==> src/rtl/mem_client_pkg.sv <==
// mem_client_pkg: shared types and defaults for the memory client.
//   state_t : response FSM state (IDLE / LIVE / HELD)
//   src_t   : owner of the outstanding read response
//   GNT_*   : bit positions in the arbiter eligible/grant vectors
package mem_client_pkg;

  localparam int unsigned AW_DEFAULT = 16;
  localparam int unsigned DW_DEFAULT = 16;

  typedef enum logic [1:0] {
    IDLE,
    LIVE,
    HELD
  } state_t;

  typedef enum logic [1:0] {
    SRC_NONE,
    SRC_IF,
    SRC_D
  } src_t;

  localparam int unsigned GNT_IF = 0;
  localparam int unsigned GNT_D  = 1;

endpackage

==> src/rtl/mem_rr_arb.sv <==
// mem_rr_arb: 2-input round-robin arbiter (IF vs D).
//   clk, rst : clock, synchronous active-high reset
//   elig     : per-port eligibility (bit GNT_IF, bit GNT_D); already includes valid
//   grant    : one-hot grant; a grant is an accept, so it also advances the pointer
module mem_rr_arb
  import mem_client_pkg::*;
(
  input  logic       clk,
  input  logic       rst,
  input  logic [1:0] elig,
  output logic [1:0] grant
);

  // 1 when D was granted most recently; reset to IF so D wins the first tie.
  logic last_d_q;
  logic last_d_d;

  always_comb begin
    grant    = elig;
    last_d_d = last_d_q;
    if (elig == 2'b11) begin
      grant = last_d_q ? 2'b01 : 2'b10;
    end
    if (grant[GNT_D]) begin
      last_d_d = 1'b1;
    end else if (grant[GNT_IF]) begin
      last_d_d = 1'b0;
    end
  end

  always_ff @(posedge clk) begin
    if (rst) begin
      last_d_q <= 1'b0;
    end else begin
      last_d_q <= last_d_d;
    end
  end

endmodule

==> src/rtl/mem_client.sv <==
// mem_client: initiator-side controller for the single-write/dual-read
// synchronous CPU memory (registered reads, 1-cycle latency).
//   clk, rst                       : clock, synchronous active-high reset
//   if_req_* / if_rsp_*            : instruction fetch request / response (instr=mem[a], imm=mem[a+1])
//   d_req_* / d_rsp_*              : load/store request / load response
//   mem_wen, mem_waddr, mem_wdata  : memory write port
//   mem_raddr1/2, mem_rdata1/2     : memory read ports
// Reads are granted only when no response is outstanding or the outstanding
// one is consumed this cycle; stores can be granted in any state.
module mem_client
  import mem_client_pkg::*;
#(
  parameter int unsigned AW = AW_DEFAULT,
  parameter int unsigned DW = DW_DEFAULT
) (
  input  logic          clk,
  input  logic          rst,

  input  logic          if_req_valid,
  output logic          if_req_ready,
  input  logic [AW-1:0] if_req_addr,
  output logic          if_rsp_valid,
  input  logic          if_rsp_ready,
  output logic [DW-1:0] if_rsp_instr,
  output logic [DW-1:0] if_rsp_imm,

  input  logic          d_req_valid,
  output logic          d_req_ready,
  input  logic          d_req_we,
  input  logic [AW-1:0] d_req_addr,
  input  logic [DW-1:0] d_req_wdata,
  output logic          d_rsp_valid,
  input  logic          d_rsp_ready,
  output logic [DW-1:0] d_rsp_rdata,

  output logic          mem_wen,
  output logic [AW-1:0] mem_waddr,
  output logic [DW-1:0] mem_wdata,
  output logic [AW-1:0] mem_raddr1,
  output logic [AW-1:0] mem_raddr2,
  input  logic [DW-1:0] mem_rdata1,
  input  logic [DW-1:0] mem_rdata2
);

  state_t        state_q, state_d;
  src_t          pend_src_q, pend_src_d;
  logic [DW-1:0] cap1_q, cap1_d;
  logic [DW-1:0] cap2_q, cap2_d;

  logic [1:0]    elig;
  logic [1:0]    grant;
  logic          rsp_done;
  logic          rd_free;
  logic          rd_acc;
  src_t          rd_src;
  logic          held;

  // Response side. Valids are gated by rst so nothing is presented while in reset.
  always_comb begin
    held         = (state_q == HELD);
    if_rsp_valid = ~rst & (state_q != IDLE) & (pend_src_q == SRC_IF);
    d_rsp_valid  = ~rst & (state_q != IDLE) & (pend_src_q == SRC_D);
    if_rsp_instr = held ? cap1_q : mem_rdata1;
    if_rsp_imm   = held ? cap2_q : mem_rdata2;
    d_rsp_rdata  = held ? cap1_q : mem_rdata1;
    rsp_done     = (if_rsp_valid & if_rsp_ready) | (d_rsp_valid & d_rsp_ready);
    rd_free      = (state_q == IDLE) | rsp_done;
  end

  // Eligibility includes valid, so a grant is an accept.
  always_comb begin
    elig         = '0;
    elig[GNT_IF] = ~rst & if_req_valid & rd_free;
    elig[GNT_D]  = ~rst & d_req_valid & (d_req_we | rd_free);
  end

  mem_rr_arb u_arb (
    .clk   (clk),
    .rst   (rst),
    .elig  (elig),
    .grant (grant)
  );

  // Memory request side, combinational from the granted request.
  always_comb begin
    if_req_ready = grant[GNT_IF];
    d_req_ready  = grant[GNT_D];
    mem_wen      = 1'b0;
    mem_waddr    = '0;
    mem_wdata    = '0;
    mem_raddr1   = '0;
    mem_raddr2   = '0;
    rd_acc       = 1'b0;
    rd_src       = SRC_NONE;
    if (grant[GNT_IF]) begin
      mem_raddr1 = if_req_addr;
      mem_raddr2 = if_req_addr + AW'(1);
      rd_acc     = 1'b1;
      rd_src     = SRC_IF;
    end else if (grant[GNT_D]) begin
      if (d_req_we) begin
        mem_wen   = 1'b1;
        mem_waddr = d_req_addr;
        mem_wdata = d_req_wdata;
      end else begin
        mem_raddr1 = d_req_addr;
        rd_acc     = 1'b1;
        rd_src     = SRC_D;
      end
    end
  end

  // Response FSM.
  always_comb begin
    state_d    = state_q;
    pend_src_d = pend_src_q;
    cap1_d     = cap1_q;
    cap2_d     = cap2_q;
    unique case (state_q)
      IDLE: begin
        if (rd_acc) begin
          state_d    = LIVE;
          pend_src_d = rd_src;
        end
      end
      LIVE, HELD: begin
        if (rsp_done) begin
          if (rd_acc) begin
            state_d    = LIVE;
            pend_src_d = rd_src;
          end else begin
            state_d    = IDLE;
            pend_src_d = SRC_NONE;
          end
        end else if (state_q == LIVE) begin
          // Memory read data is only valid for one cycle; capture before it is lost.
          state_d = HELD;
          cap1_d  = mem_rdata1;
          cap2_d  = mem_rdata2;
        end
      end
      default: begin
        state_d    = IDLE;
        pend_src_d = SRC_NONE;
      end
    endcase
  end

  always_ff @(posedge clk) begin
    if (rst) begin
      state_q    <= IDLE;
      pend_src_q <= SRC_NONE;
      cap1_q     <= '0;
      cap2_q     <= '0;
    end else begin
      state_q    <= state_d;
      pend_src_q <= pend_src_d;
      cap1_q     <= cap1_d;
      cap2_q     <= cap2_d;
    end
  end

endmodule

==> config.mk <==
export PLATFORM = asap7
export DESIGN_NAME = mem_client
export DESIGN_NICKNAME = d
export VERILOG_FILES = /design/src/rtl/mem_client_pkg.sv /design/src/rtl/mem_rr_arb.sv /design/src/rtl/mem_client.sv
export SDC_FILE = /design/constraint.sdc
export NUM_CORES = 1
export LEC_CHECK = 0
export BUFFER_PORTS_ARGS = -buffer_cell BUFx2_ASAP7_75t_R
export CAP_MARGIN = 20
export CORE_MARGIN = 1
export CORE_UTILIZATION = 45
export CORNER = TC
export DETAILED_ROUTE_END_ITERATION = 6
export GPL_TIMING_DRIVEN = 0
export HOLD_SLACK_MARGIN = 12.0
export PLACE_DENSITY = 0.88
export RECOVER_POWER = 100
export SYNTH_ARGS = -nofsm -noshare
export SYNTH_HDL_FRONTEND = slang
export SYNTH_HIERARCHICAL = 1
export SYNTH_MINIMUM_KEEP_SIZE = 0
export SYNTH_SLANG_ARGS = --single-unit
==> constraint.sdc <==
# times in ps, capacitances in fF
create_clock -name clk -period 483 [get_ports clk]
set_input_delay 24.15 -clock clk [delete_from_list [all_inputs] [get_ports clk]]
set_output_delay 24.15 -clock clk [all_outputs]
set_load 1 [all_outputs]
### Word-level counts from Yosys, hierarchy flattened

Cells that the tools add are included.

| word-level totals | value |
|---|---|
| bits in registers | 37 |
| latch bits | 0 |
| memory bits (writable) | 0 |
| memory bits (read-only) | 0 |
| logic and storage cells | 69 |
| memories kept | 0 |

| cells by class | value |
|---|---|
| $add $sub $neg | 1 |
| multiply operators | 0 |
| div/mod/pow operators | 0 |
| magnitude comparators | 0 |
| eq/ne operators | 8 |
| shift-type cells | 0 |
| multiplexer cells | 34 |
| bitwise logic cells | 14 |
| reductions and logical operators | 7 |

Operator list:

| kind | number |
|---|---|
| $mux 16 | 12 |
| $mux 2 | 11 |
| $add 16x1->16 const B | 1 |
| $and 1x1->1 | 9 |
| $mux 1 | 9 |
| $pmux 2 s2 | 2 |
| $eq 2x2->1 const B | 3 |
| $eq 2x1->1 const B | 2 |
| $ne 2x2->1 const B | 2 |
| $reduce_and 2->1 | 2 |
| $reduce_bool 2->1 | 2 |
| $ne 3x3->1 const B | 1 |
| $or 1x1->1 | 3 |
| $reduce_and 3->1 | 1 |
| $logic_not 2->1 | 1 |
| $not 1->1 | 2 |
| $reduce_or 2->1 | 1 |

### Logic depth before layout (Yosys ltp)

Gate-level depths: netlist of run 1.

| logic depth | value |
|---|---|
| word-level depth | 15 |
| mapped depth | 11 |

### By module

The synthesis of run 1 kept the hierarchy.

By module, submodules not included:

| module | instances | cells each | area an instance (µm²) |
|---|---|---|---|
| mem_client | 1 | 336 | 39.774 |
| mem_rr_arb | 1 | 8 | 0.889 |

### Least setup slack after synthesis of run 1

OpenSTA, ideal clock, no wires.

| timing | value |
|---|---|
| path type | register to output |
| from | register state_q[1] |
| to | output mem_raddr1[10] |
| data arrival time | 345.0 ps |
| required time | 458.8 ps |
| setup slack | 113.8 ps |
| cell stages (with the launch flop) | 11 |
| path buffers | 1 |
| path through | DFFHQNx1 > AOI21x1 > AND4x1 > OR3x1 > OA211x2 > NAND2x1 > AND2x2 > INVx1 > AND3x1 > BUFx2 > AO22x1 |

| between the ends | value |
|---|---|
| elaborated cells between the ends (all ways) | 16 |
| those cells by class | eq/ne: 1; mux: 3; bitwise: 10; reduce/logical: 2 |

RTL lines:

| element | RTL line | source |
|---|---|---|
| start: declaration | mem_client.sv:45 | `state_t state_q, state_d;` |
| start signal: assignment | mem_client.sv:156 | `state_q <= state_d;` |
| $reduce_bool 2->1 | mem_client.sv:61, mem_client.sv:62 |  |
| $and 1x1->1 | mem_client.sv:61, mem_client.sv:62 |  |
| $and 1x1->1, on equally long branches | mem_client.sv:61, mem_client.sv:62 |  |
| $and 1x1->1 | mem_client.sv:66 | `rsp_done = (if_rsp_valid & if_rsp_ready) \| (d_rsp_valid & d_rsp_ready);` |
| $or 1x1->1 | mem_client.sv:66 |  |
| $or 1x1->1 * | mem_client.sv:67 | `rd_free = (state_q == IDLE) \| rsp_done;` |
| $or 1x1->1 * | mem_client.sv:74 | `elig[GNT_D] = ~rst & d_req_valid & (d_req_we \| rd_free);` |
| $and 1x1->1 * | mem_client.sv:74 |  |
| via elig[1] | mem_client.sv:50 | `logic [1:0] elig;` |
| $eq 2x2->1 * | mem_rr_arb.sv:21 | `if (elig == 2'b11) begin` |
| $mux 2 * | mem_rr_arb.sv:21 |  |
| via if_req_ready | mem_client.sv:20 | `output logic if_req_ready,` |
| $mux 16 * | mem_client.sv:95 | `if (grant[GNT_IF]) begin` |
| end: declaration | mem_client.sv:39 | `output logic [AW-1:0] mem_raddr1,` |

The timed path passes the listed nets; every way through them passes the cells marked *.

### Worst setup path in the final report of run 1

| timing | value |
|---|---|
| from | register pend_src_q[1] |
| to | output mem_raddr1[8] |

| between the ends | value |
|---|---|
| cells in the longest elaborated chain, start to end | 11 |
| elaborated cells between the ends (all ways) | 15 |
| those cells by class | eq/ne: 3; mux: 3; bitwise: 9 |

Ends and longest elaborated chain:

| element | RTL line | source |
|---|---|---|
| start: declaration | mem_client.sv:46 | `src_t pend_src_q, pend_src_d;` |
| start signal: assignment | mem_client.sv:157 | `pend_src_q <= pend_src_d;` |
| $eq 2x1->1 / $eq 2x2->1 (equally long branches) | mem_client.sv:61, mem_client.sv:62 |  |
| $and 1x1->1, on equally long branches | mem_client.sv:61, mem_client.sv:62 |  |
| $and 1x1->1 | mem_client.sv:66 |  |
| $or 1x1->1 * | mem_client.sv:66 |  |
| $or 1x1->1 * | mem_client.sv:67 |  |
| $or 1x1->1 * | mem_client.sv:74 |  |
| $and 1x1->1 * | mem_client.sv:74 |  |
| via elig[1] | mem_client.sv:50 |  |
| $eq 2x2->1 | mem_rr_arb.sv:21 |  |
| $mux 2 * | mem_rr_arb.sv:21 |  |
| $mux 16 | mem_client.sv:100 | `end else if (grant[GNT_D]) begin` |
| $mux 16 * | mem_client.sv:95 |  |

Marked as above.

==> metrics list, run 1 <==
- Run status: finished clean
- In this run, distinct cell masters in the synthesized netlist total 23.
- Cell-internal power: 183 µW
- Post-synth top flop: DFFHQNx1_ASAP7_75t_R
* Half-perimeter wire length of the detailed placement result: 993 µm
- Path category of the worst min-delay check: in -> reg
- Comb pwr share: 0.417
- The initial utilization of the core area, before any placement, comes to 0.469.
- Once detail routing completed, the nets flagged for antenna violations numbered 0.
- The number of nets in the synthesized netlist is approximately 430.
* Worst VDD drop: between 0.0015 and 0.002 V
- Number of nets in the layout: 679
- Post-synthesis sequential area ratio: 0.265
* Routed wire per std cell: 1.89 µm
* Number of instances in the synthesized netlist: 344
- Measured against its own limit, the worst slew margin works out to 0.811.
* Total clock buffers created by CTS: 5
- Top metal layer carrying routed signals: M5
- TritonCTS built the clock tree.
- The clock reaches the later pin of the worst-skew pair after 53 ps.
- Entering global routing, the biggest net connects 12 pins.
- Worst hold slack: 14.8 ps
- The region available for standard cell placement spans 86.8 µm².
- M4 Wirelength: about 180 µm
* Static Leak: 57.3 nW
- By area the synthesized netlist is led by DFFHQNx1_ASAP7_75t_R 27%, OA211x2_ASAP7_75t_R 10%, AND2x2_ASAP7_75t_R 9.9%, NAND2x1_ASAP7_75t_R 8.6%, AO21x1_ASAP7_75t_R 7.7%.
- Row generation in the floorplan step produced 34 rows.
* Least-Margin Pin Slew: 60.6 ps
- Global routing finished with a remaining overflow of 0.
* Number of vias per cell: around 6.3
- The routed design uses roughly 560 µm of M3 wire.
- Area of the mapped netlist: 40.7 µm²
- AND2x2_ASAP7_75t_R is the most common cell in the netlist.
* Global placer's final weighted congestion: about 0.55
- The synthesized design spends more area on one cell type than any other, namely DFFHQNx1_ASAP7_75t_R.
* Data arrival, critical path: 435 ps
- The most critical setup path has its startpoint at pend_src_q[1]$_SDFFE_PP0P_.
* Final period utilization: 0.950
- Area growth, synth to finish: 49.6%
- Switching power total: 86.5 µW
- Via Count: approximately 4.2k
- Synthesized area per cell: 0.118 µm²
- STA classifies the critical path endpoint as an output pin.
* Share of layout cells above drive strength 1: 0.669
- The number of global-route vias before repair was 3,926.
- In the routed design, unresolved DRC markers number 0.
* Slew Limit Fails: 0
- I/O pin cnt: slightly above 200
- First-pass GRT wire length: 1.92 mm
- Post-route cell area: 60.8 µm²
- STA classifies the critical path startpoint as a flip-flop.
- Share of the synthesized area in the top cell type: 0.265
- Commonest cells in the synthesized netlist: 46 x AND2x2_ASAP7_75t_R, 40 x NAND2x1_ASAP7_75t_R, 37 x BUFx2_ASAP7_75t_R, 37 x DFFHQNx1_ASAP7_75t_R
- Final Hold Viols: 0
* Clock root buffer master: BUFx2_ASAP7_75t_R
- The count of buffers added on input and output ports is 202.
* Chip height: 11.5 µm
* Die span in x: 11.5 µm
- Total of fill cells in the finished design: 430
- After clock tree synthesis, the clock-pin slew on the worst setup and hold paths is 37 ps.
- Worst setup path class: reg -> out
- Of all flip-flops after synthesis, the portion carrying an async set or reset was 0.
- For this run, the number of Yosys warnings is 33.
- Max H-tree Level: 2
* Clock share of power: 0.178
- Timing would allow up to 2180 MHz.
- In the final routing, the length of wire on M2 measures 421 µm.
- Power spread over the standard cell area amounts to 4430 nW/µm².
- Largest fanout on the critical path: 10
- Synth Register Bits: 37
* Drt pass-1 iters: 4
- The number of antenna diodes in the final layout is 0.
- Final setup violation count: 0
- Instance area after placement: 57.4 µm²
- Overall global routing resource usage: 0.108
* Max-cap violation count: 0
- Die Area: 132 µm²
* Clock tree sinks: 37
- Maximum buffer depth of the clock tree: 2
- Subtracting the final worst setup slack from the clock period gives 459 ps.
- The worst register-to-register path begins at state_q[0]$_SDFFE_PP0P_.
- Setup TNS: 0 ps
* Relative contribution of sequential cells to total power: 0.405
- Required time of the critical path: between 400 and 500 ps
- Setup repair after global routing missed its margin: false
- Summed over all layers, the routed wires come to around 1.3 mm.
* Net switching share of the total power: 0.321
- Startpoint of the tightest hold check path: mem_rdata1[12]
- For the final database, setup skew stands at 5.96 ps.
* Initial detailed-routing violation count: 67
[cells in the final DEF, fill, tap and decap left out]
cell,count
OR2x2_ASAP7_75t_R,2
XOR2x2_ASAP7_75t_R,7
OR3x1_ASAP7_75t_R,3
AND2x4_ASAP7_75t_R,3
AND2x2_ASAP7_75t_R,46
AOI21x1_ASAP7_75t_R,2
BUFx3_ASAP7_75t_R,2
INVx2_ASAP7_75t_R,1
AND5x2_ASAP7_75t_R,2
NAND2x1_ASAP7_75t_R,40
XOR2x1_ASAP7_75t_R,3
AO21x1_ASAP7_75t_R,36
INVx1_ASAP7_75t_R,8
AND3x2_ASAP7_75t_R,2
INVx3_ASAP7_75t_R,1
XNOR2x2_ASAP7_75t_R,5
AOI211x1_ASAP7_75t_R,1
BUFx4f_ASAP7_75t_R,1
AO22x1_ASAP7_75t_R,16
BUFx2_ASAP7_75t_R,284
NOR2x1_ASAP7_75t_R,36
BUFx6f_ASAP7_75t_R,3
DFFHQNx1_ASAP7_75t_R,37
AND4x1_ASAP7_75t_R,6
AND3x1_ASAP7_75t_R,8
OA211x2_ASAP7_75t_R,35
OA21x2_ASAP7_75t_R,3
[cell families after synthesis]
group	after synthesis	synth area share
flip-flops	37	0.265
XOR/XNOR	15	0.0602
buffers and inverters	51	0.0925
AND/OR/NAND/NOR	148	0.335
AO/OA/AOI/OAI	93	0.247
[routing by layer]
| layer | vias up | track usage |
|---|---|---|
| M1 | 1648 | - |
| M7 | - | 0 |
| M6 | 0 | 0 |
| M5 | 0 | 0.0451 |
| M2 | 2099 | 0.225 |
| M3 | 342 | 0.207 |
| M4 | 98 | 0.0541 |
[what timing repair did]
| action | 4_1_cts | 5_1_grt |
|---|---|---|
| hold endpoints to repair | 34 | 1 |
| resized for setup | 0 | 4 |
| setup buffers | 2 | 2 |
| setup endpoints to repair | 19 | 39 |
| hold buffers | 34 | 1 |
[path summary, 6_finish.rpt]
kind,slack (ps),depth (start not counted),endpoint
setup reg to reg,114,11,pend_src_q[1]$_SDFFE_PP0P_
hold reg to reg,72,2,u_arb/last_d_q$_SDFFE_PP0P_
setup / recovery,24,11,mem_raddr1[8]
hold / removal,15,3,cap1_q[12]$_SDFFE_PP0P_
[power groups by stage]
stage / clock [mW] / sequential, mW / combinational (mW)
finish: 0.0481 / 0.109 / 0.112
global route: 0.0505 / 0.109 / 0.117
CTS: 0.0482 / 0.109 / 0.111
detailed placement: 0 / 0.113 / 0.105
global placement: 0 / 0.113 / 0.104
floorplan: 0 / 0.113 / 0.0632
[registers in the layout, indices dropped and copies added (netlist names)]
register,cells
state_q,2
pend_src_q,2
cap1_q,16
u_arb/last_d_q,1
cap2_q,16
[stage by stage]
stage           util  std cells  setup slack, ps  total power [mW]
2_1_floorplan      -        344              114             0.176
3_3_place_gp   0.661        614             63.5             0.217
3_5_place_dp   0.661        614             58.2             0.219
4_1_cts        0.699        658             3.79             0.268
5_1_grt        0.701        661             5.73             0.277
6_report       0.701        661             24.0             0.270
[critical path: stages (launching register included)]
cell and delay [ps]:
DFFHQNx1_ASAP7_75t_R 66, INVx1_ASAP7_75t_R 22, AND4x1_ASAP7_75t_R 45, OR3x1_ASAP7_75t_R 28, OA211x2_ASAP7_75t_R 32, NAND2x1_ASAP7_75t_R 13, AND2x2_ASAP7_75t_R 32, INVx2_ASAP7_75t_R 19
AND3x2_ASAP7_75t_R 41, BUFx2_ASAP7_75t_R 34, AO22x1_ASAP7_75t_R 26, BUFx2_ASAP7_75t_R 20
[final cells by class]
| type | instances | area [µm²] | share of cell area |
|---|---|---|---|
| multi-input combinational | 256 | 26.1 | 0.430 |
| inverter | 9 | 0.408 | 0.00671 |
| buffer | 42 | 3.28 | 0.0539 |
| tap | 68 | 1.98 | 0.0326 |
| sequential | 37 | 10.8 | 0.177 |
| clock buffer | 7 | 0.554 | 0.00911 |
| timing repair buffer | 241 | 17.6 | 0.289 |
| clock inverter | 1 | 0.0729 | 0.00120 |
Note: power is estimated with default switching activity, not from simulation.
==> inputs of run 2 (changes only) <==
--- a/config.mk
+++ b/config.mk
@@ -11,7 +11,7 @@
 export CORE_UTILIZATION = 45
 export CORNER = TC
 export DETAILED_ROUTE_END_ITERATION = 6
-export GPL_TIMING_DRIVEN = 0
+export GPL_TIMING_DRIVEN = 1
 export HOLD_SLACK_MARGIN = 12.0
 export PLACE_DENSITY = 0.88
 export RECOVER_POWER = 100
==> run 2 against run 1 <==
  * Critical path depth decreased by 1
  * Non-clock buffer count decreased by 41
  * Count of clock-buffer cells in the layout unchanged
  * Clock power increased by 37%
  * Core utilization decreased by 3.4 points
  * Power increased by 3.0%
  * Critical path type unchanged
  * Sequential share of layout area increased by 0.90 points
  * Sequential power about the same
==> metrics list, run 2 (same netlist as run 1, synthesis figures left out) <==
- The relative contribution of sequential cells to total power came to 0.394 (-0.011).
- Number of nets in the layout: 638 (-6.0%)
* Routed wire per std cell: 1.81 µm (-4.3%)
- The fraction of power consumed by combinational cells came to 0.369 (-0.048).
* First-pass GRT wire length: 1.80 mm (-5.8%)
- On the critical path the largest part of the delay comes from simple AND/OR/NAND/NOR gates.
- Least-Margin Pin Slew: 292 ps (+232 ps)
- Area growth, synth to finish: 42.4%
- The reported max-cap violation count came to 0 (unchanged).
- CTS tree: done
* Die span in x: 11.5 µm (unchanged)
- The ratio of final minimum period to clock period was 0.956 (+0.00571).
- The number of buffers and inverters on the critical path was 2 (-2).
- Maximum buffer depth of the clock tree: 2 (unchanged)
- Maximum number of pins on one net before global-route repair: 66 (+54)
* Cell-internal power: 195 µW (+6.5%)
- Number of design rule violations left after detail routing: 0 (unchanged)
- The number of CTS-inserted buffers is 5 (unchanged).
- Clock root buffer master: BUFx2_ASAP7_75t_R
- The number of gates on the worst path with buffers counted was 10 (-1).
- The register clock-pin slew on the reported worst setup and hold paths was 37 ps (about the same).
- The final critical delay including setup and external delays was 462 ps (+2.76 ps).
* Global placer's final weighted congestion: 0.549 (-0.18%)
- The latest clock arrival within the worst-skew pair was 53 ps (about the same).
- Data arrival, critical path: 438 ps (+3 ps)
* Largest fanout on the critical path: 17 (+7)
- The starting density of the core is 0.469 (unchanged).
- List of cells traversed by the critical path: AOI21x1, AND4x1, OR3x1, OA211x2, NAND2x1, AND2x2, INVx1, AND3x1, AO22x1, BUFx2
- Tightest slew margin relative to the limit: 0.0861 (-0.724)
- The required arrival time at the worst endpoint is 459 ps (about the same).
- Worst VDD drop: 0.00170 V (+11%)
- The number of buffers inserted by post-CTS setup repair is 0 (-2).
* M3 Wirelength: 503 µm (-10%)
- Routed length on M2: 384 µm (-8.8%)
* Worst setup path class: reg -> out
- Endpoint type of the worst setup path: output pin
* Max H-tree Level: 2 (unchanged)
- Setup TNS: 0 ps (unchanged)
- The fill cell total of the finished layout is 447 (+4.0%).
* Via Count: 3,893 (-7.0%)
- The number of global-route vias before repair came to 3,834 (-2.3%).
- Slowest cell delay on critical path: 72 ps (+6 ps)
* I/O pin cnt: 204 (unchanged)
* Hold-critical path depth: 3 (unchanged)
- Signal routing reaches up to M5.
- Critical path launch point type: flip-flop
* Worst hold slack: 15.3 ps (+0.498 ps)
- Net switching share of the total power: 0.298 (-0.0227)
* Run status: finished clean
- Most common cell after layout, fill and taps aside: BUFx2_ASAP7_75t_R
- The sum of net half-perimeters after detailed placement came to 882 µm (-11%).
- Routed Wire Length: 1.12 mm (-10%)
- The proportion of layout cells with a drive suffix above 1 was 0.639 (-0.0306).
- The ratio of routed vias to standard cells was 6.29 (-0.71%).
* Port Buffers: 203 (+0.50%)
* Power Dens Cells: 4800 nW/µm² (+8.2%)
* Global route total overflow: 0 (unchanged)
- The setup slack of the critical path after layout is 21.3 ps (-2.76 ps).
* Static Leak: 53.4 nW (-6.7%)
- Final Hold Viols: 0 (unchanged)
- The total of endpoints with negative setup slack in the final report is 0 (unchanged).
* Clock tree sinks: 37 (unchanged)
* Fmax: 2170 MHz (-0.60%)
* Number of diodes added for antenna fixing: 0 (unchanged)
- The number of cells on the worst reg-to-reg path came to 11 (unchanged).
* Commonest cells after routing, fill and taps aside: 245 x BUFx2_ASAP7_75t_R, 46 x AND2x2_ASAP7_75t_R, 40 x NAND2x1_ASAP7_75t_R
- The pre-CTS setup slack was 81.2 ps (+23.0 ps).
* Library cell contributing the largest single delay on the critical path: DFFHQNx1_ASAP7_75t_R
- Number of placement rows: 34 (unchanged)
- The full die area was 132 µm² (unchanged).
- Instance area after placement: 54.5 µm² (-5.0%)
- M4 Wirelength: 160 µm (-8.6%)
* Post-route cell area: 57.9 µm² (-4.8%)
- The max-slew violation count came to 0 (unchanged).
- DRT antenna net count: 0 (unchanged)
- Path category of the worst min-delay check: in -> reg
- Biggest regs: cap1_q x16, cap2_q x16
- The maximum clock skew at final layout was 5.96 ps (+0.00453 ps).
- The switching power summed over all nets is 82.8 µW (-4.3%).
* Core area: 86.8 µm² (unchanged)
* Clock share of power: 0.237 (+0.059)
* Initial detailed-routing violation count: 82 (+22%)
- Drt pass-1 iters: 4 (unchanged)
- The overall routing resource usage was 0.100 (-0.00806).
* Setup repair after global routing missed its margin: false
* Chip height: 11.5 µm (unchanged)
run 2: cell types whose count changed in the layout (fill, tap and decap cells not counted), sizes merged:
cell	delta
INV	-1
BUF	-41
run 2: final cells by class:
class                           count  area, µm²  area share
Timing Repair Buffer              242       17.7       0.306
Tap cell                           68       1.98      0.0342
Sequential cell                    37       10.8       0.186
Multi-Input combinational cell    256       26.1       0.451
Clock buffer                        7      0.919      0.0159
Inverter                            9      0.394     0.00680
run 2: tightest hold or removal path, stage by stage:
cell                 delay, ps
BUFx2_ASAP7_75t_R           15
BUFx2_ASAP7_75t_R           18
OA211x2_ASAP7_75t_R         30
run 2: worst paths after layout:
path,start,to,slack (ps)
setup / recovery,state_q[1]$_SDFFE_PP0P_,mem_raddr1[8],21
hold / removal,mem_rdata1[4],cap1_q[4]$_SDFFE_PP0P_,15
setup reg to reg,state_q[0]$_SDFFE_PP0P_,pend_src_q[1]$_SDFFE_PP0P_,56
hold reg to reg,u_arb/last_d_q$_SDFFE_PP0P_,u_arb/last_d_q$_SDFFE_PP0P_,74
run 2: power groups by stage:
| stage | sequential (mW) | combinational [mW] | clock, mW |
|---|---|---|---|
| final | 0.109 | 0.103 | 0.0657 |
| after global routing | 0.110 | 0.108 | 0.0686 |
| after CTS | 0.109 | 0.102 | 0.0663 |
| after detailed placement | 0.113 | 0.0969 | 0 |
| after global placement | 0.113 | 0.0958 | 0 |
| after floorplan | 0.113 | 0.0632 | 0 |
run 2: metal layers:
layer | vias to the layer above | track usage
M3 | 328 | 0.195
M5 | 0 | 0.0349
M1 | 1565 | -
M6 | 0 | 0
M2 | 1909 | 0.210
M7 | - | 0
M4 | 91 | 0.0508
run 2: timing repair:
action / CTS / global route
resized for setup: 0 / 1
endpoints found under the hold margin: 34 / 0
setup endpoints to repair: 0 / 24
hold buffers: 34 / 0
run 2: metrics by stage:
| stage | util | cells | power [mW] |
|---|---|---|---|
| global route | 0.667 | 619 | 0.286 |
| finish | 0.667 | 619 | 0.278 |
| CTS | 0.668 | 619 | 0.278 |
| floorplan | - | 344 | 0.176 |
| global placement | 0.628 | 578 | 0.209 |
| detailed placement | 0.628 | 578 | 0.210 |
